This run uses the IHP SG13G2 PDK with a modified .lib file. The gates' delay, capacitance and power values were changed, so the results differ from those of the original IHP SG13G2. The other PDK files (.lef, .gds, wire RC) are unchanged.

### config.mk
export PLATFORM = ihp-sg13g2
export DESIGN_NAME = if_stage_flat
export DESIGN_NICKNAME = d
export VERILOG_FILES = /design/src/rtl/mips_pkg.sv /design/src/rtl/if_stage_if.sv /design/src/rtl/if_stage_npc_calc.sv /design/src/rtl/if_stage.sv /design/src/flat_wrapper.sv
export SDC_FILE = /design/constraint.sdc
export NUM_CORES = 1
export LEC_CHECK = 0
export BUFFER_PORTS_ARGS = -buffer_cell sg13g2_buf_2
export CORE_AREA = 20 20 299 191
export CTS_BUF_LIST = sg13g2_buf_4 sg13g2_buf_8
export DETAILED_ROUTE_END_ITERATION = 7
export DIE_AREA = 0 0 319 211
export HOLD_SLACK_MARGIN = 0.08
export LIB_FILES = /design/modified/sg13g2_stdcell_typ_1p20V_25C.lib
export PLACE_DENSITY_LB_ADDON = 0.15
export SLEW_MARGIN = 25
export SYNTH_ARGS = -nofsm -noshare
export SYNTH_HDL_FRONTEND = slang
export SYNTH_SLANG_ARGS = --single-unit
### constraint.sdc
create_clock -name clk -period 2.5 [get_ports clk]
set_input_delay 0.625 -clock clk [delete_from_list [all_inputs] [get_ports clk]]
set_output_delay 0.625 -clock clk [all_outputs]
set_load 0.02 [all_outputs]
### src/rtl/mips_pkg.sv
// Shared MIPS core definitions: reset vector, IF state encoding and
// instruction field positions used by fetch and the control unit.
package mips_pkg;

   localparam logic [31:0] RESET_PC_DEF = 32'h0000_3000;

   localparam int OP_MSB    = 31;
   localparam int OP_LSB    = 26;
   localparam int FUNCT_MSB = 5;
   localparam int FUNCT_LSB = 0;

   typedef enum logic [1:0] {
      S_BOOT  = 2'd0,
      S_FETCH = 2'd1,
      S_HOLD  = 2'd2,
      S_DROP  = 2'd3
   } if_state_e;

   // Branch displacement in bytes: sign-extended word offset.
   function automatic logic [31:0] br_disp(input logic [15:0] imm);
      return {{14{imm[15]}}, imm, 2'b00};
   endfunction

endpackage

### src/rtl/if_stage_if.sv
// Instruction-memory fetch port: req/addr out, single-cycle ready/rdata back.
interface if_stage_if #(
   parameter int AW = 32
);
   logic          imem_req;
   logic [AW-1:0] imem_addr;
   logic          imem_ready;
   logic [31:0]   imem_rdata;

   modport master (
      output imem_req,
      output imem_addr,
      input  imem_ready,
      input  imem_rdata
   );

   modport slave (
      input  imem_req,
      input  imem_addr,
      output imem_ready,
      output imem_rdata
   );
endinterface

### src/rtl/if_stage_npc_calc.sv
// Combinational PC arithmetic: sequential increments and redirect target.
module npc_calc
   import mips_pkg::*;
(
   input  logic [31:0] pc_i,
   input  logic [31:0] skid_pc_i,
   input  logic [31:0] br_base_i,
   input  logic [15:0] br_imm16_i,
   input  logic [25:0] j_target26_i,
   input  logic        jump_i,
   output logic [31:0] pc_plus4_o,
   output logic [31:0] skid_plus4_o,
   output logic [31:0] target_o
);

   logic [31:0] br_tgt;
   logic [31:0] j_tgt;

   assign pc_plus4_o   = pc_i + 32'd4;
   assign skid_plus4_o = skid_pc_i + 32'd4;
   assign br_tgt       = br_base_i + br_disp(br_imm16_i);
   assign j_tgt        = {br_base_i[31:28], j_target26_i, 2'b00};

   // jal takes priority when both redirects fire together.
   assign target_o = jump_i ? j_tgt : br_tgt;

endmodule

### src/rtl/if_stage.sv
// MIPS instruction-fetch stage: PC, imem handshake, IF/ID register,
// one-entry skid for decode stalls and redirect/flush handling.
module if_stage
   import mips_pkg::*;
#(
   parameter logic [31:0] RESET_PC = RESET_PC_DEF,
   parameter int          IMEM_AW  = 32
) (
   input  logic        clk,
   input  logic        rst,
   if_stage_if.master  imem,
   input  logic        id_stall,
   input  logic        br_taken,
   input  logic        jump,
   input  logic [31:0] br_base,
   input  logic [15:0] br_imm16,
   input  logic [25:0] j_target26,
   output logic        instr_valid,
   output logic [31:0] instr,
   output logic [5:0]  op,
   output logic [5:0]  funct,
   output logic [31:0] pc_out,
   output logic [31:0] pc_plus4
);

   if_state_e   state_q, state_d;
   logic [31:0] pc_q, pc_d;
   logic [31:0] drop_addr_q, drop_addr_d;
   logic [31:0] skid_q, skid_d;
   logic [31:0] skid_pc_q, skid_pc_d;
   logic [31:0] instr_q, instr_d;
   logic [31:0] pc_out_q, pc_out_d;
   logic [31:0] pc4_q, pc4_d;
   logic        valid_q, valid_d;

   logic        redirect;
   logic        out_free;
   logic        req;
   logic [31:0] pc_inc;
   logic [31:0] skid_inc;
   logic [31:0] target;

   npc_calc u_npc (
      .pc_i         (pc_q),
      .skid_pc_i    (skid_pc_q),
      .br_base_i    (br_base),
      .br_imm16_i   (br_imm16),
      .j_target26_i (j_target26),
      .jump_i       (jump),
      .pc_plus4_o   (pc_inc),
      .skid_plus4_o (skid_inc),
      .target_o     (target)
   );

   assign redirect = jump | br_taken;
   assign out_free = ~valid_q | ~id_stall;

   always_comb begin
      state_d     = state_q;
      pc_d        = pc_q;
      drop_addr_d = drop_addr_q;
      skid_d      = skid_q;
      skid_pc_d   = skid_pc_q;
      instr_d     = instr_q;
      pc_out_d    = pc_out_q;
      pc4_d       = pc4_q;
      valid_d     = valid_q;
      req         = 1'b0;

      unique case (state_q)
         S_BOOT: begin
            state_d = S_FETCH;
         end
         S_FETCH: begin
            req = 1'b1;
            if (redirect) begin
               // An unanswered request must still be drained.
               if (!imem.imem_ready) begin
                  drop_addr_d = pc_q;
                  state_d     = S_DROP;
               end
            end else if (imem.imem_ready) begin
               pc_d = pc_inc;
               if (out_free) begin
                  instr_d  = imem.imem_rdata;
                  pc_out_d = pc_q;
                  pc4_d    = pc_inc;
                  valid_d  = 1'b1;
               end else begin
                  skid_d    = imem.imem_rdata;
                  skid_pc_d = pc_q;
                  state_d   = S_HOLD;
               end
            end else if (valid_q && !id_stall) begin
               valid_d = 1'b0;
            end
         end
         S_HOLD: begin
            if (redirect) begin
               state_d = S_FETCH;
            end else if (!id_stall) begin
               instr_d  = skid_q;
               pc_out_d = skid_pc_q;
               pc4_d    = skid_inc;
               valid_d  = 1'b1;
               state_d  = S_FETCH;
            end
         end
         S_DROP: begin
            req = 1'b1;
            if (imem.imem_ready) begin
               state_d = S_FETCH;
            end
         end
         default: begin
            state_d = S_BOOT;
         end
      endcase

      // Redirect overrides every other PC/output update.
      if (redirect) begin
         pc_d    = target;
         valid_d = 1'b0;
      end
   end

   always_ff @(posedge clk or posedge rst) begin
      if (rst) begin
         state_q     <= S_BOOT;
         pc_q        <= RESET_PC;
         drop_addr_q <= '0;
         skid_q      <= '0;
         skid_pc_q   <= '0;
         instr_q     <= '0;
         pc_out_q    <= '0;
         pc4_q       <= '0;
         valid_q     <= 1'b0;
      end else begin
         state_q     <= state_d;
         pc_q        <= pc_d;
         drop_addr_q <= drop_addr_d;
         skid_q      <= skid_d;
         skid_pc_q   <= skid_pc_d;
         instr_q     <= instr_d;
         pc_out_q    <= pc_out_d;
         pc4_q       <= pc4_d;
         valid_q     <= valid_d;
      end
   end

   assign imem.imem_req  = req;
   assign imem.imem_addr = IMEM_AW'((state_q == S_DROP) ? drop_addr_q : pc_q);

   assign instr_valid = valid_q;
   assign instr       = instr_q;
   assign op          = instr_q[OP_MSB:OP_LSB];
   assign funct       = instr_q[FUNCT_MSB:FUNCT_LSB];
   assign pc_out      = pc_out_q;
   assign pc_plus4    = pc4_q;

endmodule

### src/flat_wrapper.sv
// flat-port wrapper written by rule: the top's interface ports become plain ports
module if_stage_flat import mips_pkg::*;
#(
   parameter logic [31:0] RESET_PC = RESET_PC_DEF,
   parameter int          IMEM_AW  = 32
)
  (clk, rst, id_stall, br_taken, jump, br_base, br_imm16, j_target26, instr_valid, instr, op, funct, pc_out, pc_plus4, imem_imem_req, imem_imem_addr, imem_imem_ready, imem_imem_rdata);
  if_stage_if #(.AW(32)) imem_i ();
  input  logic clk;
  input  logic rst;
  input  logic id_stall;
  input  logic br_taken;
  input  logic jump;
  input  logic [31:0] br_base;
  input  logic [15:0] br_imm16;
  input  logic [25:0] j_target26;
  output logic instr_valid;
  output logic [31:0] instr;
  output logic [5:0] op;
  output logic [5:0] funct;
  output logic [31:0] pc_out;
  output logic [31:0] pc_plus4;
  output wire logic [$bits(imem_i.imem_req)-1:0] imem_imem_req;
  output wire logic [$bits(imem_i.imem_addr)-1:0] imem_imem_addr;
  input wire logic [$bits(imem_i.imem_ready)-1:0] imem_imem_ready;
  input wire logic [$bits(imem_i.imem_rdata)-1:0] imem_imem_rdata;
  assign imem_imem_req = imem_i.imem_req;
  assign imem_imem_addr = imem_i.imem_addr;
  assign imem_i.imem_ready = imem_imem_ready;
  assign imem_i.imem_rdata = imem_imem_rdata;
  if_stage #(.RESET_PC(RESET_PC), .IMEM_AW(IMEM_AW)) u_core (.clk(clk), .rst(rst), .imem(imem_i), .id_stall(id_stall), .br_taken(br_taken), .jump(jump), .br_base(br_base), .br_imm16(br_imm16), .j_target26(j_target26), .instr_valid(instr_valid), .instr(instr), .op(op), .funct(funct), .pc_out(pc_out), .pc_plus4(pc_plus4));
endmodule
### ihp-sg13g2_excerpts/config.mk
# Some lines of ihp-sg13g2/config.mk
# The design's config.mk overrides what is set with ?=.
export DONT_USE_CELLS += \
sg13g2_lgcp_1 \
sg13g2_sighold \
sg13g2_slgcp_1 \
sg13g2_dfrbp_2
export CORE_MARGIN ?= 17.5
export PLACE_DENSITY ?= 0.65
export MIN_ROUTING_LAYER    ?= Metal2
export MAX_ROUTING_LAYER    ?= Metal5
### ihp-sg13g2_excerpts/tech.lef
# Some lines of ihp-sg13g2/lef/sg13g2_tech.lef
LAYER Metal1
  TYPE ROUTING ;
  DIRECTION HORIZONTAL ;
  PITCH 0.42 ;
  WIDTH 0.16 ;
END Metal1
LAYER Metal2
  TYPE ROUTING ;
  DIRECTION VERTICAL ;
  PITCH 0.48 ;
  WIDTH 0.20 ;
END Metal2
LAYER Metal3
  TYPE ROUTING ;
  DIRECTION HORIZONTAL ;
  PITCH 0.42 ;
  WIDTH 0.20 ;
END Metal3
LAYER Metal4
  TYPE ROUTING ;
  DIRECTION VERTICAL ;
  PITCH 0.48 ;
  WIDTH 0.20 ;
END Metal4
LAYER Metal5
  TYPE ROUTING ;
  DIRECTION HORIZONTAL ;
  PITCH 0.42 ;
  WIDTH 0.20 ;
END Metal5
# Some lines of ihp-sg13g2/lef/sg13g2_stdcell.lef
SITE CoreSite
  CLASS CORE ;
  SIZE 0.48 BY 3.78 ;
END CoreSite
### ihp-sg13g2_excerpts/setRC.tcl
# Some lines of ihp-sg13g2/setRC.tcl
# Resistance in kohm and capacitance in pF, per um of wire. Final timing uses extracted values instead.
set_layer_rc -layer Metal2 -resistance 2.53519E-03 -capacitance 1.69121E-04
set_layer_rc -layer Metal3 -resistance 1.54329E-03 -capacitance 1.82832E-04
set_layer_rc -layer Metal4 -resistance 6.31424E-04 -capacitance 1.66454E-04
set_layer_rc -layer Metal5 -resistance 6.84051E-04 -capacitance 8.57431E-05
set_wire_rc -signal -resistance 2.07259E-03 -capacitance 1.73072E-04
set_wire_rc -clock -resistance 2.48603E-03 -capacitance 1.44812E-04
### ihp-sg13g2_excerpts/modified/cells.lib
/* Modified .lib (not the original IHP SG13G2 values) */
/* Excerpt of the modified library that the flow read. Cells: for some kinds of gate, the type with
   the most total area after synthesis of the first run. It also covers part of the worst setup path
   after synthesis of the first run. Some of that path's arcs have their delay table, with only the
   index points near the path's slews and loads. Where several tables fit an arc's edges, the
   slowest sets its delay; tables that set no delay on this path are left out. Further tables are
   examples, with their first few index points only. Everything else is left out. */
/* /design/modified/sg13g2_stdcell_typ_1p20V_25C.lib (modified) */
library (sg13g2_stdcell_typ_1p20V_25C) {
  delay_model : table_lookup;
  capacitive_load_unit (1,pf);
  leakage_power_unit : "1pW";
  time_unit : "1ns";
  voltage_unit : "1V";
  nom_voltage : 1.2;
  power_lut_template (POWER_7x7ds1) {
    variable_1 : input_transition_time;
    variable_2 : total_output_net_capacitance;
  }
  lu_table_template (TIMING_DELAY_7x7ds1) {
    variable_1 : input_net_transition;
    variable_2 : total_output_net_capacitance;
  }
  power_lut_template (passive_POWER_7x1ds1) {
    variable_1 : input_transition_time;
  }
  cell (sg13g2_a21oi_1) {
    area : 9.072;
    cell_leakage_power : 149.965;
    pin (Y) {
      direction : "output";
      function : "!((A1*A2)+B1)";
      max_capacitance : 0.3;
    }
    pin (A1) {
      direction : "input";
      capacitance : 0.00256183;
    }
    pin (A2) {
      direction : "input";
      capacitance : 0.00259207;
    }
    pin (B1) {
      direction : "input";
      capacitance : 0.00244655;
    }
  }
  cell (sg13g2_a221oi_1) {
    area : 14.5152;
    pin (Y) {
      direction : "output";
      function : "!((A1*A2)+(B1*B2)+C1)";
      max_capacitance : 0.3;
      timing () {
        related_pin : "B2";
        timing_sense : negative_unate;
        timing_type : combinational;
        when : "(A1 * !A2 * B1 * !C1)";
        cell_rise (TIMING_DELAY_7x7ds1) {
          index_1 ("0.0186, 0.0966, 0.174");
          index_2 ("0.001, 0.0234, 0.039");
          values ( \
            "0.11485, 0.328383, 0.475244", \
            "0.145806, 0.361221, 0.508438", \
            "0.168513, 0.389845, 0.537241" \
          );
        }
      }
    }
    pin (A1) {
      direction : "input";
      capacitance : 0.00252157;
    }
    pin (A2) {
      direction : "input";
      capacitance : 0.0025521;
    }
    pin (B1) {
      direction : "input";
      capacitance : 0.00248585;
    }
    pin (B2) {
      direction : "input";
      capacitance : 0.0025675;
    }
    pin (C1) {
      direction : "input";
      capacitance : 0.00242752;
    }
  }
  cell (sg13g2_and2_1) {
    area : 9.072;
    cell_leakage_power : 114.216;
    pin (X) {
      direction : "output";
      function : "(A*B)";
      max_capacitance : 0.3;
    }
    pin (A) {
      direction : "input";
      capacitance : 0.00190692;
    }
    pin (B) {
      direction : "input";
      capacitance : 0.00190209;
    }
  }
  cell (sg13g2_and4_1) {
    area : 14.5152;
    pin (X) {
      direction : "output";
      function : "(A*B*C*D)";
      max_capacitance : 0.3;
      timing () {
        related_pin : "C";
        timing_sense : positive_unate;
        timing_type : combinational;
        cell_fall (TIMING_DELAY_7x7ds1) {
          index_1 ("0.0186, 0.0966, 0.174");
          index_2 ("0.001, 0.0234");
          values ( \
            "0.0554701, 0.100015", \
            "0.084908, 0.130038", \
            "0.105208, 0.151529" \
          );
        }
      }
    }
    pin (A) {
      direction : "input";
      capacitance : 0.00177733;
    }
    pin (B) {
      direction : "input";
      capacitance : 0.00187184;
    }
    pin (C) {
      direction : "input";
      capacitance : 0.00186839;
    }
    pin (D) {
      direction : "input";
      capacitance : 0.00187436;
    }
  }
  cell (sg13g2_buf_1) {
    area : 7.2576;
    cell_leakage_power : 154.444;
    pin (X) {
      direction : "output";
      function : "A";
      max_capacitance : 0.3;
      timing () {
        related_pin : "A";
        timing_sense : positive_unate;
        timing_type : combinational;
        cell_fall (TIMING_DELAY_7x7ds1) {
          index_1 ("0.0186, 0.0966");
          index_2 ("0.001, 0.0234, 0.039");
          values ( \
            "0.0490094, 0.100339, 0.13278", \
            "0.0794976, 0.132186, 0.164689" \
          );
        }
      }
    }
    pin (A) {
      direction : "input";
      capacitance : 0.00185598;
    }
  }
  cell (sg13g2_dfrbpq_1) {
    area : 48.9888;
    cell_leakage_power : 878.088;
    pin (Q) {
      direction : "output";
      function : "IQ";
      max_capacitance : 0.3;
      timing () {
        related_pin : "CLK";
        timing_sense : non_unate;
        timing_type : rising_edge;
        cell_rise (TIMING_DELAY_7x7ds1) {
          index_1 ("0.0186, 0.0966, 0.174");
          index_2 ("0.001, 0.0234");
          values ( \
            "0.154749, 0.21934", \
            "0.191944, 0.257105", \
            "0.217356, 0.282398" \
          );
        }
      }
    }
    pin (CLK) {
      direction : "input";
      capacitance : 0.00232653;
      internal_power () {
        rise_power (passive_POWER_7x1ds1) {
          index_1 ("0.0186, 0.0966, 0.174");
          values ( \
            "0.0146922, 0.0141785, 0.0142136" \
          );
        }
      }
    }
    pin (D) {
      direction : "input";
      capacitance : 0.00119248;
    }
    pin (RESET_B) {
      direction : "input";
      capacitance : 0.00427279;
    }
    ff (IQ,IQN) {
      clear : "RESET_B'";
      clocked_on : "CLK";
      next_state : "D";
    }
  }
  cell (sg13g2_inv_1) {
    area : 5.4432;
    cell_leakage_power : 63.6332;
    pin (Y) {
      direction : "output";
      function : "!(A)";
      max_capacitance : 0.3;
      timing () {
        related_pin : "A";
        timing_sense : negative_unate;
        timing_type : combinational;
        cell_rise (TIMING_DELAY_7x7ds1) {
          index_1 ("0.0186, 0.0966");
          index_2 ("0.001, 0.0234");
          values ( \
            "0.0117219, 0.0483912", \
            "0.022705, 0.072606" \
          );
        }
      }
    }
    pin (A) {
      direction : "input";
      capacitance : 0.00321154;
    }
  }
  cell (sg13g2_mux2_1) {
    area : 18.144;
    cell_leakage_power : 253.729;
    pin (X) {
      direction : "output";
      function : "(!S*A0)+(S*A1)";
      max_capacitance : 0.3;
      timing () {
        related_pin : "A0";
        timing_sense : positive_unate;
        timing_type : combinational;
        cell_rise (TIMING_DELAY_7x7ds1) {
          index_1 ("0.0186, 0.0966, 0.174");
          index_2 ("0.001, 0.0234, 0.039");
          values ( \
            "0.0536561, 0.101618, 0.131766", \
            "0.0777754, 0.125964, 0.156177", \
            "0.0941884, 0.142983, 0.173293" \
          );
        }
      }
      internal_power () {
        related_pin : "S";
        rise_power (POWER_7x7ds1) {
          index_1 ("0.0186, 0.0966, 0.174");
          index_2 ("0.001, 0.0234");
          values ( \
            "0.0145228, 0.0151318", \
            "0.0143767, 0.0149548", \
            "0.0143268, 0.0147916" \
          );
        }
      }
    }
    pin (A0) {
      direction : "input";
      capacitance : 0.00216883;
    }
    pin (A1) {
      direction : "input";
      capacitance : 0.00225;
    }
    pin (S) {
      direction : "input";
      capacitance : 0.00393924;
    }
  }
  cell (sg13g2_nand2_1) {
    area : 7.2576;
    cell_leakage_power : 78.8082;
    pin (Y) {
      direction : "output";
      function : "!(A*B)";
      max_capacitance : 0.3;
    }
    pin (A) {
      direction : "input";
      capacitance : 0.0024819;
    }
    pin (B) {
      direction : "input";
      capacitance : 0.00256118;
    }
  }
  cell (sg13g2_nand3_1) {
    area : 9.072;
    pin (Y) {
      direction : "output";
      function : "!(A*B*C)";
      max_capacitance : 0.3;
      timing () {
        related_pin : "C";
        timing_sense : negative_unate;
        timing_type : combinational;
        cell_fall (TIMING_DELAY_7x7ds1) {
          index_1 ("0.0966, 0.174");
          index_2 ("0.001, 0.0234, 0.039");
          values ( \
            "0.0903533, 0.243902, 0.345738", \
            "0.108879, 0.272699, 0.375878" \
          );
        }
      }
    }
    pin (A) {
      direction : "input";
      capacitance : 0.0024766;
    }
    pin (B) {
      direction : "input";
      capacitance : 0.00258816;
    }
    pin (C) {
      direction : "input";
      capacitance : 0.00256209;
    }
  }
  cell (sg13g2_nor2_1) {
    area : 7.2576;
    cell_leakage_power : 77.9481;
    pin (Y) {
      direction : "output";
      function : "!(A+B)";
      max_capacitance : 0.3;
    }
    pin (A) {
      direction : "input";
      capacitance : 0.00304068;
    }
    pin (B) {
      direction : "input";
      capacitance : 0.00291906;
    }
  }
  cell (sg13g2_nor3_1) {
    area : 9.072;
    pin (Y) {
      direction : "output";
      function : "!(A+B+C)";
      max_capacitance : 0.3;
      timing () {
        related_pin : "A";
        timing_sense : negative_unate;
        timing_type : combinational;
        cell_fall (TIMING_DELAY_7x7ds1) {
          index_1 ("0.174, 0.3294");
          index_2 ("0.001, 0.0234, 0.039");
          values ( \
            "0.058886, 0.122957, 0.154548", \
            "0.0781607, 0.164686, 0.204569" \
          );
        }
      }
    }
    pin (A) {
      direction : "input";
      capacitance : 0.00301098;
    }
    pin (B) {
      direction : "input";
      capacitance : 0.00302226;
    }
    pin (C) {
      direction : "input";
      capacitance : 0.00289876;
    }
  }
  cell (sg13g2_o21ai_1) {
    area : 9.072;
    cell_leakage_power : 155.767;
    pin (Y) {
      direction : "output";
      function : "!((A1+A2)*B1)";
      max_capacitance : 0.3;
      timing () {
        related_pin : "A1";
        timing_sense : negative_unate;
        timing_type : combinational;
        cell_rise (TIMING_DELAY_7x7ds1) {
          index_1 ("0.0186, 0.0966");
          index_2 ("0.001, 0.0234");
          values ( \
            "0.0688467, 0.230336", \
            "0.0982087, 0.263713" \
          );
        }
      }
      internal_power () {
        related_pin : "B1";
        rise_power (POWER_7x7ds1) {
          index_1 ("0.0186, 0.0966, 0.174");
          index_2 ("0.001, 0.0234, 0.039");
          values ( \
            "0.00248564, 0.00323941, 0.00322822", \
            "0.00226054, 0.00289299, 0.00295019", \
            "0.00247817, 0.00268068, 0.00288081" \
          );
        }
      }
    }
    pin (A1) {
      direction : "input";
      capacitance : 0.00360756;
    }
    pin (A2) {
      direction : "input";
      capacitance : 0.00357444;
    }
    pin (B1) {
      direction : "input";
      capacitance : 0.0034343;
    }
  }
  cell (sg13g2_or3_1) {
    area : 12.7008;
    cell_leakage_power : 123.142;
    pin (X) {
      direction : "output";
      function : "(A+B+C)";
      max_capacitance : 0.3;
    }
    pin (A) {
      direction : "input";
      capacitance : 0.00194567;
    }
    pin (B) {
      direction : "input";
      capacitance : 0.00189572;
    }
    pin (C) {
      direction : "input";
      capacitance : 0.00180231;
    }
  }
  cell (sg13g2_or4_2) {
    area : 16.3296;
    pin (X) {
      direction : "output";
      function : "(A+B+C+D)";
      max_capacitance : 0.6;
      timing () {
        related_pin : "B";
        timing_sense : positive_unate;
        timing_type : combinational;
        cell_fall (TIMING_DELAY_7x7ds1) {
          index_1 ("0.0186, 0.0966");
          index_2 ("0.001, 0.0468");
          values ( \
            "0.210853, 0.3089", \
            "0.235529, 0.333514" \
          );
        }
      }
    }
    pin (A) {
      direction : "input";
      capacitance : 0.00192594;
    }
    pin (B) {
      direction : "input";
      capacitance : 0.00187135;
    }
    pin (C) {
      direction : "input";
      capacitance : 0.00184762;
    }
    pin (D) {
      direction : "input";
      capacitance : 0.00178355;
    }
  }
  cell (sg13g2_xnor2_1) {
    area : 14.5152;
    cell_leakage_power : 278.517;
    pin (Y) {
      direction : "output";
      function : "!(A^B)";
      max_capacitance : 0.3;
      timing () {
        related_pin : "A";
        timing_sense : non_unate;
        timing_type : combinational;
        cell_rise (TIMING_DELAY_7x7ds1) {
          index_1 ("0.0186, 0.0966, 0.174");
          index_2 ("0.001, 0.0234");
          values ( \
            "0.0489565, 0.167773", \
            "0.073744, 0.196725", \
            "0.0891425, 0.22173" \
          );
        }
      }
    }
    pin (A) {
      direction : "input";
      capacitance : 0.00517205;
    }
    pin (B) {
      direction : "input";
      capacitance : 0.00468125;
    }
  }
}
Results with the modified .lib:
## Yosys cells after proc, flatten, opt, wreduce, memory -nomap -nowiden

Index checks and enable logic that the tools add are counted.

| operators by class | value |
|---|---|
| bitwise gates (word level) | 7 |
| add/sub/neg operators | 3 |
| mux-type cells | 38 |
| reduce and logical (&&, ||, !) cells | 14 |
| eq/ne operators | 15 |

Operator list:

| operator | count |
|---|---|
| two-way mux 32 bit | 20 |
| case mux 32 bit (2 select lines) | 3 |
| adder 32 x 3 -> 32 bit (second input constant) | 2 |
| adder 32 bit | 1 |
| two-way mux 2 bit | 7 |
| != test 2 bit (second input constant) | 5 |
| != test 3 x 2 -> 1 bit (second input constant) | 3 |
| != test 4 x 2 -> 1 bit (second input constant) | 2 |
| case mux 2 bit (4 select lines) | 1 |
| AND reduction 4 bit | 2 |
| two-way mux 1 bit | 6 |
| AND reduction 6 bit | 1 |
| nonzero test 2 bit | 3 |
| NOT 1 bit | 5 |
| AND reduction 5 bit | 1 |
| equality test 2 bit (second input constant) | 2 |
| != test 3 bit (second input constant) | 1 |
| AND reduction 3 bit | 1 |
| nonzero test 3 bit | 1 |
| equality test 2 x 1 -> 1 bit (second input constant) | 1 |
| logical NOT 2 bit | 1 |
| != test 2 x 1 -> 1 bit (second input constant) | 1 |
| OR 1 bit | 2 |
| case mux 1 bit (2 select lines) | 1 |
| 4 further kinds | 4 |

| storage, ports and cells | value |
|---|---|
| flip-flop bits (word level) | 227 |
| output and inout port bits | 142 |

## Logic depth before layout (Yosys ltp)

Gate-level depths: netlist of the first run.

| logic depth | value |
|---|---|
| word-level depth | 6 |
| gate-level depth with buffers | 14 |
| depth with buffers taken out | 9 |

## Cells and area by module

From an unflattened synthesis of the first run, not the netlist that was laid out.

| second synthesis, totals | value |
|---|---|
| cell total of the unflattened synthesis | 1163 |
| area total of the unflattened synthesis | 23683.1 um^2 |

Modules (own cells, without submodules):

| module | instances | seq. area each (um^2) | cells an instance | area an instance (um^2) |
|---|---|---|---|---|
| if_stage | 1 | 11120.5 | 721 | 19024.0 |
| npc_calc | 1 | 0.0 | 442 | 4659.1 |

## Worst setup path after synthesis of the first run

OpenSTA, ideal clock, no wires.

| path | value |
|---|---|
| kind | in2reg |
| start | input port br_base[12] |
| end | register u_core.pc_q[21] |
| data required time | 2385 ps |
| cell stages on the path | 10 |
| data arrival time | 1892 ps |
| slack | 494 ps |
| cell sequence | buf_1 a21o_1 a221oi_1 nor3_1 or4_2 buf_4 a221oi_1 nand3_1 a21o_1 and4_1 |

| between the ends | value |
|---|---|
| word-level cells in the longest chain between the ends | 3 |

RTL lines:

| what | RTL line | text |
|---|---|---|
| from (decl) | flat_wrapper.sv:14 | `input logic [31:0] br_base;` |
| adder 32 bit | if_stage_npc_calc.sv:21 | `assign br_tgt = br_base_i + br_disp(br_imm16_i);` |
| two-way mux 32 bit | if_stage_npc_calc.sv:25 | `assign target_o = jump_i ? j_tgt : br_tgt;` |
| two-way mux 32 bit | if_stage.sv:121 | `if (redirect) begin` |
| to (signal assigned) | if_stage.sv:140 | `pc_q <= pc_d;` |
| to (decl) | if_stage.sv:27 | `logic [31:0] pc_q, pc_d;` |

Every way passes these cells.
A chain may end at the register's enable or synchronous reset.

## Final worst setup path of the first run

| path | value |
|---|---|
| start | input port br_base[3] |
| end | register u_core.pc_q[16] |

The elaborated chain is that of the path after synthesis.

## Cells and area after synthesis of the first run, for the excerpt's cell types

Instances and area:

| cell type | count | total area (um^2) |
|---|---|---|
| dfrbpq_1 | 225 | 11022.5 |
| mux2_1 | 141 | 2558.3 |
| o21ai_1 | 142 | 1288.2 |
| nand2_1 | 157 | 1139.4 |
| a21oi_1 | 122 | 1106.8 |
| buf_1 | 149 | 1081.4 |
| xnor2_1 | 71 | 1030.6 |
| and2_1 | 68 | 616.9 |
| nor2_1 | 85 | 616.9 |
| nand3_1 | 45 | 408.2 |
| a221oi_1 | 18 | 261.3 |
| nor3_1 | 27 | 244.9 |
| inv_1 | 31 | 168.7 |
| and4_1 | 11 | 159.7 |
| or3_1 | 6 | 76.2 |
| or4_2 | 1 | 16.3 |
| other types (20) | 207 | 2733.2 |
| total | 1506 | 24529.6 |

## Cell delays on the worst setup path before layout of the first run

OpenSTA, ideal clock, no wires.

| launch | value |
|---|---|
| kind | in2reg |
| input arrival | 0.6250 ns |

Arcs:

| cell type | arc | edge in and out | slew at the input (ns) | load (pF) | cell delay (ns) |
|---|---|---|---|---|---|
| buf_1 | A->X | fall->fall | 0.0000 | 0.0147 | 0.0729 |
| a21o_1 | A2->X | fall->fall | 0.0502 | 0.0049 | 0.1331 |
| a221oi_1 | A2->Y | fall->rise | 0.0355 | 0.0096 | 0.2165 |
| nor3_1 | A->Y | rise->fall | 0.2017 | 0.0018 | 0.0649 |
| or4_2 | B->X | fall->fall | 0.0421 | 0.0029 | 0.2224 |
| buf_4 | A->X | fall->fall | 0.0482 | 0.0096 | 0.0768 |
| a221oi_1 | B2->Y | fall->rise | 0.0220 | 0.0051 | 0.1557 |
| nand3_1 | C->Y | rise->fall | 0.1429 | 0.0048 | 0.1289 |
| a21o_1 | A2->X | fall->fall | 0.0799 | 0.0018 | 0.1365 |
| and4_1 | C->X | fall->fall | 0.0264 | 0.0012 | 0.0588 |

| end of the path | value |
|---|---|
| data arrival time | 1.8915 ns |
| data required time | 2.3852 ns |
| slack | 0.4937 ns |

Results with the modified .lib:
==> results.md, run 1 <==
Clocking
- buf_8 — clock root buffer
- 225 — clk sinks
- 38 — TritonCTS buffer count
- 3 — number of levels in the clock H-tree
- 0 — hold-fix buffer count after cts
- 3 — buffer levels on the longest clock path
- 30 ps — clock input transition at the sequential cells of the worst setup and hold paths
- 0 — post-CTS setup repair buffer count
- 0 — # resized after CTS
- built — TritonCTS clock tree
- 240 ps — Skew-Pair Late Insertion Delay

Detailed routing
- 0 — DRC Markers
- 0 — remaining antenna violation count
- 30.53 um — mean routed wirelength per cell
- 25400 um — Metal3 Wirelength
- 4 — number of detailed-routing iterations run before antenna repair
- 6.199 — detail-routed via count per cell
- 581 — number of design-rule violations left by the first detailed-router iteration
- 54590 um — post-detailed-routing wire length
- 743 um — wire length on Metal4
- 28450 um — routed length on Metal2
- 11080 — vias

Worst setup path
- nand4_1 — CP max-delay cell
- u_core.pc_q[4] — worst flop-to-flop path startpoint
- 2630 ps — worst path required time
- 320 ps — longest individual stage delay on the worst path
- br_base[3] — timing startpoint of the critical path
- 490 ps — slack of the worst reg-to-reg path
- 9 — Register-to-Register Path Depth
- 10 — WP depth
- buf_2, a22oi_1, o21ai_1, a221oi_1, a22oi_1, o21ai_1, nand4_1, o21ai_1, nand4_1, and4_1 — Critical Path, Cell by Cell
- register — crit end category
- o21ai_1 — most frequent cell on the critical path
- 5 — CP Max Fanout
- u_core.pc_q[16] — Critical Path Sink
- primary input to register — crit path kind
- primary input — Worst setup SP type
- u_core.pc_plus4[25] — end of the worst register-to-register path
- 1 — WP buf/inv
- 2280 ps — Worst Path Arrival
- compound AO/OA/AOI/OAI gates — family with the most delay on the worst path

Synth
- 1618 — Syn Nets
- 0.1043 — portion of netlist area occupied by mux cells
- 0.1347 — synthesized-area fraction occupied by ao, oa, aoi and oai cells
- 36 — count of different cell masters after synthesis
- dfrbpq_1 45%, mux2_1 10%, o21ai_1 5.3% — dominant cells by area after synthesis
- 0.06036 — XOR/XNOR share of the synthesized area
- 16.29 sq um — synthesized area per cell
- 0.4494 — sequential element share of the synthesized area
- 24530 sq um — cell area after synthesis
- simple AND/OR/NAND/NOR gates — main combinational cell family by area after synthesis
- 0.4494 — Synth top area share
- 1506 — synthesized netlist cell count
- dfrbpq_1 — Top FF cell, synth
- 0.1692 — simple-gate share of the synthesized area
- dfrbpq_1 — cell taking the most area after synthesis
- 1 — number of warning messages in the yosys log
- 225 — register bit total from synthesis

Die
- 254 — IO Pins
- 211 um — overall die height
- 46300 sq um — area inside the core boundary
- 0.5298 — effective utilization at floorplan
- 319 um — width of the chip
- 44 — standard-cell row count
- 67310 sq um — floorplan die area
- 0 — tap cells

STA
- 0 — max-fanout violation count
- 6.286 ps — Worst Clk Skew
- 0.8354 — remaining max-slew budget at the tightest pin
- 0 — Slew Viols, Final
- 0 ps — sum of negative setup slack
- 2154 ps — clock period minus final worst setup slack
- 0 — count of endpoints failing hold in the final timing report
- no — RSZ-0062 raised after global routing
- 464.3 MHz — Achievable Freq
- 0 — count of endpoints failing setup in the final report
- 412.7 ps — measured slew at the worst slew-check pin
- 0.8615 — period utilization

Cells and area
- buf_2 — most common cell after layout, fill and taps aside
- 27300 sq um — final cell area excluding filler cells
- 2497 — Filler Cells Inserted
- 0 — diodes inserted
- 262 x buf_2, 225 x dfrbpq_1, 170 x buf_1 — most used cells in the layout excluding fill and tap cells
- 11020 sq um — area taken by flip-flops and latches
- 11.28% — area growth from synthesis to layout
- 1897 — total number of nets in the final design
- 11490 sq um — area of the multi-input gates
- 0.1767 — share of final-layout standard cells stronger than drive strength 1

Place
- 253 — Port Buffers
- 26310 sq um — placed cell area
- 44420 um — HPWL reported at the end of detailed placement
- 0.5392 — gp weighted congestion

GRT
- 83470 um — global-route wire length before repair
- 9 — maximum number of pins on one net before global-route repair
- 0.1753 — Metal3 routing resource usage after global routing
- 0.2469 — Metal2 track demand over resource in global routing
- 11830 — number of global-route vias before repair
- 0 — initial antenna violation count
- Metal2 — Most Crowded Layer GR
- 0.0008283 — Metal4 demand-to-capacity share in global routing
- 0.1039 — Total Routing Usage GR
- 0 — total global routing overflow

Min path
- register to register — worst hold path class

Power and ir drop
- 475.5 nW/um^2 — power density cells
- 0.007976 V — maximum VDD drop
- 1515 nW — leakage power of the design

Outcome
- complete, no violations — run status

Job
- 0 — max-cap violation count

## cell usage after synthesis (11+ instances only)
library cell,instances
and4_1,11
a21o_1,26
a221oi_1,18
buf_1,149
and2_1,68
nand3_1,45
xnor2_1,71
buf_8,22
nand2b_1,16
mux2_1,141
buf_2,15
nand2_1,157
dfrbpq_1,225
xor2_1,31
a22oi_1,28
nor2_1,85
o21ai_1,142
nor3_1,27
inv_1,31
nand4_1,12
a21oi_1,122
and3_1,18
## cell type report
type,instances,area share
Multi-Input combinational cell,1056,0.4211
Sequential cell,225,0.4038
Timing Repair Buffer,432,0.1323
Clock buffer,42,0.03596
Inverter,32,0.006514
Clock inverter,1,0.0003988
## worst min path at each step
stage	from	end	slack [ps]	cells past startpoint
finish	u_core.skid_q[8]	u_core.skid_q[8]	270	1
global placement	u_core.skid_q[22]	u_core.skid_q[22]	260	1
CTS	u_core.skid_q[8]	u_core.skid_q[8]	270	1
floorplan	u_core.skid_pc_q[0]	u_core.skid_pc_q[0]	260	1
global route	u_core.drop_addr_q[27]	u_core.drop_addr_q[27]	280	1
detailed placement	u_core.skid_pc_q[0]	u_core.skid_pc_q[0]	270	1
## registers in the layout, summed over array words and instances, names as in the netlist
register / cells
u_core.skid_pc_q: 32
u_core.pc_q: 32
u_core.pc_plus4: 32
u_core.instr_valid: 1
u_core.state_q: 2
u_core.skid_q: 32
u_core.pc_out: 30
u_core.instr: 32
u_core.drop_addr_q: 32
## metal layers
layer / share of wire / up-vias
Metal5: 0 / -
Metal1: - / 5853
Metal2: 0.52 / 5098
Metal3: 0.47 / 132
Metal4: 0.014 / 0
## per-stage QoR
step | setup slack (ps) | power [mW] | util | instances | hold WS [ps]
2_1_floorplan | 493.7 | 9.242 | - | 1506 | 257.2
3_3_place_gp | 177.9 | 10.16 | 0.5681 | 1745 | 264.8
3_5_place_dp | 136.2 | 10.19 | 0.5681 | 1745 | 265.9
4_1_cts | 395.3 | 13.03 | 0.5895 | 1788 | 274.8
5_1_grt | 151.4 | 13.36 | 0.5895 | 1788 | 280.5
6_report | 346.2 | 12.98 | 0.5895 | 1788 | 273.3
## power breakdown
part,internal [mW],total [mW],switching (mW)
registers,7.57,7.83,0.260
clock network,2.01,2.86,0.845
logic,1.21,2.29,1.08
total,10.8,13.0,2.18
## logic make-up (layout without fill, tap and decap cells)
logic type      after synthesis  in the layout
flops                       225            225
buf+inv                     225            507
xor+xnor                    102            102
mux                         141            141
simple gates                476            476
compound gates              337            337
No activity file was read; power rests on OpenSTA's default activity.
==> run 2: changes to the inputs <==
Settings changed: CTS_CLUSTER_SIZE from default to 7, RECOVER_POWER from default to 25.
Results with the modified .lib:
==> results.md, run 2 (same netlist as run 1, synthesis figures left out) <==
Outcome
- complete, no violations — run status

Cells and area
- 11490 sq um — area of the multi-input gates
- 0.1771 — share of final-layout standard cells stronger than drive strength 1
- 27480 sq um — final cell area excluding filler cells
- 0 — diodes inserted
- 12.00% — area growth from synthesis to layout
- 0.5934 — fraction of the core area covered by cells at the end of the flow
- buf_2 — most common cell after layout, fill and taps aside
- 2476 — Filler Cells Inserted
- 257 x buf_2, 225 x dfrbpq_1, 175 x buf_1 — most used cells in the layout excluding fill and tap cells
- 1901 — total number of nets in the final design
- 11020 sq um — area taken by flip-flops and latches

Worst setup path
- u_core.pc_plus4[25] — end of the worst register-to-register path
- primary input — Worst setup SP type
- primary input to register — crit path kind
- 5 — CP Max Fanout
- 9 — Register-to-Register Path Depth
- register — crit end category
- 490 ps — slack of the worst reg-to-reg path
- u_core.pc_q[4] — worst flop-to-flop path startpoint
- br_base[3] — timing startpoint of the critical path
- 2290 ps — Worst Path Arrival
- 2630 ps — worst path required time

Detailed routing
- 54460 um — post-detailed-routing wire length
- 11110 — vias
- 25330 um — Metal3 Wirelength
- 4 — number of detailed-routing iterations run before antenna repair
- 0 — DRC Markers
- 864 um — wire length on Metal4
- 30.32 um — mean routed wirelength per cell
- 557 — number of design-rule violations left by the first detailed-router iteration
- 0 — remaining antenna violation count
- 6.185 — detail-routed via count per cell
- 28220 um — routed length on Metal2

Min path
- u_core.skid_q[4] — hold endpoint
- register to register — worst hold path class
- u_core.skid_q[4] — min-delay src
- 1 — instance count along the most critical hold path

STA
- 0 — max-fanout violation count
- 0 — count of endpoints failing setup in the final report
- 403.2 ps — measured slew at the worst slew-check pin
- 15.17 ps — Worst Clk Skew
- no — RSZ-0062 raised after global routing
- 0 ps — sum of negative setup slack
- 2159 ps — clock period minus final worst setup slack
- 0.8392 — remaining max-slew budget at the tightest pin
- 463.2 MHz — Achievable Freq
- 0.8635 — period utilization
- 0 — Slew Viols, Final
- 272.4 ps — worst hold slack after final layout
- 0 — count of endpoints failing hold in the final timing report

Clocking
- 3 — number of levels in the clock H-tree
- 42 — TritonCTS buffer count
- 0 — hold-fix buffer count after cts
- 30 ps — clock input transition at the sequential cells of the worst setup and hold paths
- 0 — # resized after CTS
- 3 — buffer levels on the longest clock path
- built — TritonCTS clock tree
- 225 — clk sinks
- buf_8 — clock root buffer
- 250 ps — Skew-Pair Late Insertion Delay
- 0 — post-CTS setup repair buffer count

Power and ir drop
- 487.2 nW/um^2 — power density cells
- 13.39 mW — total power after layout
- 0.008277 V — maximum VDD drop
- 1511 nW — leakage power of the design

GRT
- 9 — maximum number of pins on one net before global-route repair
- 0.1039 — Total Routing Usage GR
- 83560 um — global-route wire length before repair
- 0 — total global routing overflow
- 11850 — number of global-route vias before repair
- 0 — initial antenna violation count

Job
- 0 — max-cap violation count

Die
- 67310 sq um — floorplan die area
- 0 — tap cells
- 46300 sq um — area inside the core boundary
- 44 — standard-cell row count
- 254 — IO Pins
- 211 um — overall die height
- 0.5298 — effective utilization at floorplan
- 319 um — width of the chip

Place
- 0.5392 — gp weighted congestion
- 44420 um — HPWL reported at the end of detailed placement
- 253 — Port Buffers
- 26310 sq um — placed cell area

## run 2: cell count changes in the layout (fill, tap and decap cells not counted)
cell   change
buf_8      +8
inv_2      -1
buf_2      -5
inv_1      +1
buf_1      +5
## run 2: area by class of cell
cell class | instances | share of cell area
inverters | 32 | 0.006406
clock inverters | 1 | 0.0003962
clock buffers | 50 | 0.04259
multi-input cells | 1056 | 0.4183
flip-flops and latches | 225 | 0.4012
repair buffers | 432 | 0.1311
## run 2: report_power, final
| part | internal, mW | switching, mW |
|---|---|---|
| clock | 2.39 | 0.874 |
| combinational | 1.21 | 1.08 |
| sequential | 7.57 | 0.259 |
| total | 11.2 | 2.21 |
## run 2: per-layer routing
layer   up-vias  share of wire  GRT usage
Metal1     5859              -          -
Metal2     5103           0.52     0.2467
Metal3      141           0.47     0.1756
Metal4        5          0.016  0.0008283
Metal5        -        0.00084          0
## run 2: metrics by stage
| step | cells | setup slack (ps) |
|---|---|---|
| after global routing | 1796 | 151.8 |
| after global placement | 1745 | 177.9 |
| after CTS | 1796 | 398.8 |
| final | 1796 | 341.1 |
| after detailed placement | 1745 | 136.2 |
| after floorplan | 1506 | 493.7 |
## run 2: worst max-delay path, stage by stage
cell,delay [ps]
buf_2,70
a22oi_1,150
o21ai_1,130
a221oi_1,230
a22oi_1,190
o21ai_1,140
nand4_1,320
o21ai_1,200
nand4_1,160
and4_1,90
## run 2: worst max path at each step
stage	endpoint	cells past startpoint
CTS	u_core.pc_q[16]	10
finish	u_core.pc_q[16]	10
floorplan	u_core.pc_q[21]	10
detailed placement	u_core.pc_q[16]	10
global placement	u_core.pc_q[16]	10
global route	u_core.pc_q[16]	10
==> run 3: changes to the inputs <==
Settings changed: CELL_PAD_IN_SITES_DETAIL_PLACEMENT from default to 0, CELL_PAD_IN_SITES_GLOBAL_PLACEMENT from default to 2, CORE_AREA 20 20 299 191 to 20 20 363 230, DIE_AREA 0 0 319 211 to 0 0 383 250, SKIP_LAST_GASP from default to 1.
Results with the modified .lib:
==> results.md, run 3 (same netlist as run 1, synthesis figures left out) <==
Power and ir drop
- 0.01421 V — maximum VDD drop
- 11.18 mW — internal cell power
- 0.1692 — share of total power consumed by net switching
- 0.248 — proportion of power drawn by the clock network
- 0.581 — register share of total power
- 0.171 — Logic pwr share
- 2.277 mW — switching power total
- 3011 nW — leakage power of the design
- 489.0 nW/um^2 — power density cells

Clocking
- 3 — number of levels in the clock H-tree
- 260 ps — Skew-Pair Late Insertion Delay
- 3 — buffer levels on the longest clock path
- 0 — post-CTS setup repair buffer count
- 30 ps — clock input transition at the sequential cells of the worst setup and hold paths
- 0 — # resized after CTS
- buf_8 — clock root buffer
- 42 — TritonCTS buffer count
- 225 — clk sinks
- 0 — hold-fix buffer count after cts
- built — TritonCTS clock tree

Worst setup path
- 250 ps — longest individual stage delay on the worst path
- buf_2, o21ai_1, a221oi_1, nand3_1, a22oi_1, or2_1, buf_1, a21o_1, nand4_1, and4_1, or3_1 — Critical Path, Cell by Cell
- 2650 ps — worst path required time
- register — crit end category
- simple AND/OR/NAND/NOR gates — family with the most delay on the worst path
- 2 — WP buf/inv
- a221oi_1 — CP max-delay cell
- primary input to register — crit path kind
- 6 — CP Max Fanout
- 2330 ps — Worst Path Arrival
- primary input — Worst setup SP type

STA
- 0 ps — sum of negative setup slack
- 0 — Slew Viols, Final
- no — RSZ-0062 raised after global routing
- 2178 ps — clock period minus final worst setup slack
- 0 — max-fanout violation count
- 0 — count of endpoints failing hold in the final timing report
- 11.49 ps — Worst Clk Skew
- 406.7 ps — measured slew at the worst slew-check pin
- 0.8378 — remaining max-slew budget at the tightest pin
- 0 — count of endpoints failing setup in the final report
- 459.2 MHz — Achievable Freq
- 0.8711 — period utilization

Cells and area
- 12.20% — area growth from synthesis to layout
- buf_2 — most common cell after layout, fill and taps aside
- 0 — diodes inserted
- 27520 sq um — final cell area excluding filler cells
- 1907 — total number of nets in the final design
- 259 x buf_2, 225 x dfrbpq_1, 179 x buf_1 — most used cells in the layout excluding fill and tap cells
- 0.1776 — share of final-layout standard cells stronger than drive strength 1

GRT
- 9 — maximum number of pins on one net before global-route repair
- 12270 — number of global-route vias before repair
- 0 — initial antenna violation count
- 92000 um — global-route wire length before repair
- 0 — total global routing overflow
- 0.08237 — Total Routing Usage GR

Die
- 383 um — width of the chip
- 254 — IO Pins
- 250 um — overall die height
- 54 — standard-cell row count
- 0.3507 — effective utilization at floorplan
- 95750 sq um — floorplan die area
- 69960 sq um — area inside the core boundary
- 0 — tap cells

Job
- 0 — max-cap violation count

Detailed routing
- 0 — remaining antenna violation count
- 60800 um — post-detailed-routing wire length
- 28010 um — Metal3 Wirelength
- 6.203 — detail-routed via count per cell
- 11180 — vias
- 675 um — wire length on Metal4
- 484 — number of design-rule violations left by the first detailed-router iteration
- 0 — DRC Markers
- 33.74 um — mean routed wirelength per cell
- 32080 um — routed length on Metal2
- 4 — number of detailed-routing iterations run before antenna repair

Place
- 49340 um — HPWL reported at the end of detailed placement
- 253 — Port Buffers
- 26350 sq um — placed cell area
- 0.5051 — gp weighted congestion

Min path
- register to register — worst hold path class

Outcome
- complete, no violations — run status

[run 3: metrics by stage]
step / hold WS (ps) / total power [mW] / std cells / setup WS, ps / util
4_1_cts: 275.6 / 13.56 / 1802 / 331.6 / 0.3936
3_3_place_gp: 264.9 / 10.23 / 1751 / 88.87 / 0.3767
5_1_grt: 279.1 / 13.92 / 1802 / 119.1 / 0.3934
3_5_place_dp: 266.0 / 10.24 / 1751 / 65.84 / 0.3767
2_1_floorplan: 257.2 / 9.242 / 1506 / 493.7 / -
6_report: 272.8 / 13.46 / 1802 / 322.3 / 0.3934
[run 3: area by class of cell]
| class | count | area (sq um) |
|---|---|---|
| Clock inverter | 1 | 10.89 |
| Sequential cell | 225 | 11020 |
| Clock buffer | 50 | 1170 |
| Inverter | 32 | 176.0 |
| Fill cell | 4474 | 42430 |
| Timing Repair Buffer | 438 | 3649 |
| Multi-Input combinational cell | 1056 | 11490 |
[run 3: power by group through the flow]
stage | sequential (mW) | clock [mW] | combinational [mW]
global route | 7.88 | 3.52 | 2.52
floorplan | 7.98 | 0 | 1.26
finish | 7.82 | 3.33 | 2.31
global placement | 7.87 | 0 | 2.36
detailed placement | 7.88 | 0 | 2.36
CTS | 7.83 | 3.36 | 2.37
[run 3: per-layer routing]
layer / vias to the layer above / track usage / part of all wire
Metal1: 5879 / - / -
Metal2: 5163 / 0.1953 / 0.53
Metal3: 131 / 0.1397 / 0.46
Metal4: 4 / 0.0003124 / 0.011
Metal5: - / 0 / 0.00054
[run 3: path summary, 6_finish.rpt]
path | start | endpoint | slack [ps] | cells after the start
setup reg to reg | u_core.pc_q[4] | u_core.pc_plus4[28] | 330 | 9
max in group asynchronous | rst | u_core.pc_plus4[0] | 1090 | 6
setup / recovery | br_imm16[5] | u_core.pc_q[22] | 320 | 11
hold / removal | u_core.skid_q[26] | u_core.skid_q[26] | 270 | 1
hold reg to reg | u_core.skid_q[26] | u_core.skid_q[26] | 270 | 1
min in group asynchronous | rst | u_core.instr[9] | 840 | 3
[run 3: worst reg2reg max path, stage delays in order (launching register included)]
cell	delay (ps)
dfrbpq_1	260
and4_1	190
nand4_1	340
or3_1	310
nor4_2	370
buf_1	190
nand3_1	130
xnor2_1	110
a22oi_1	90
o21ai_1	60
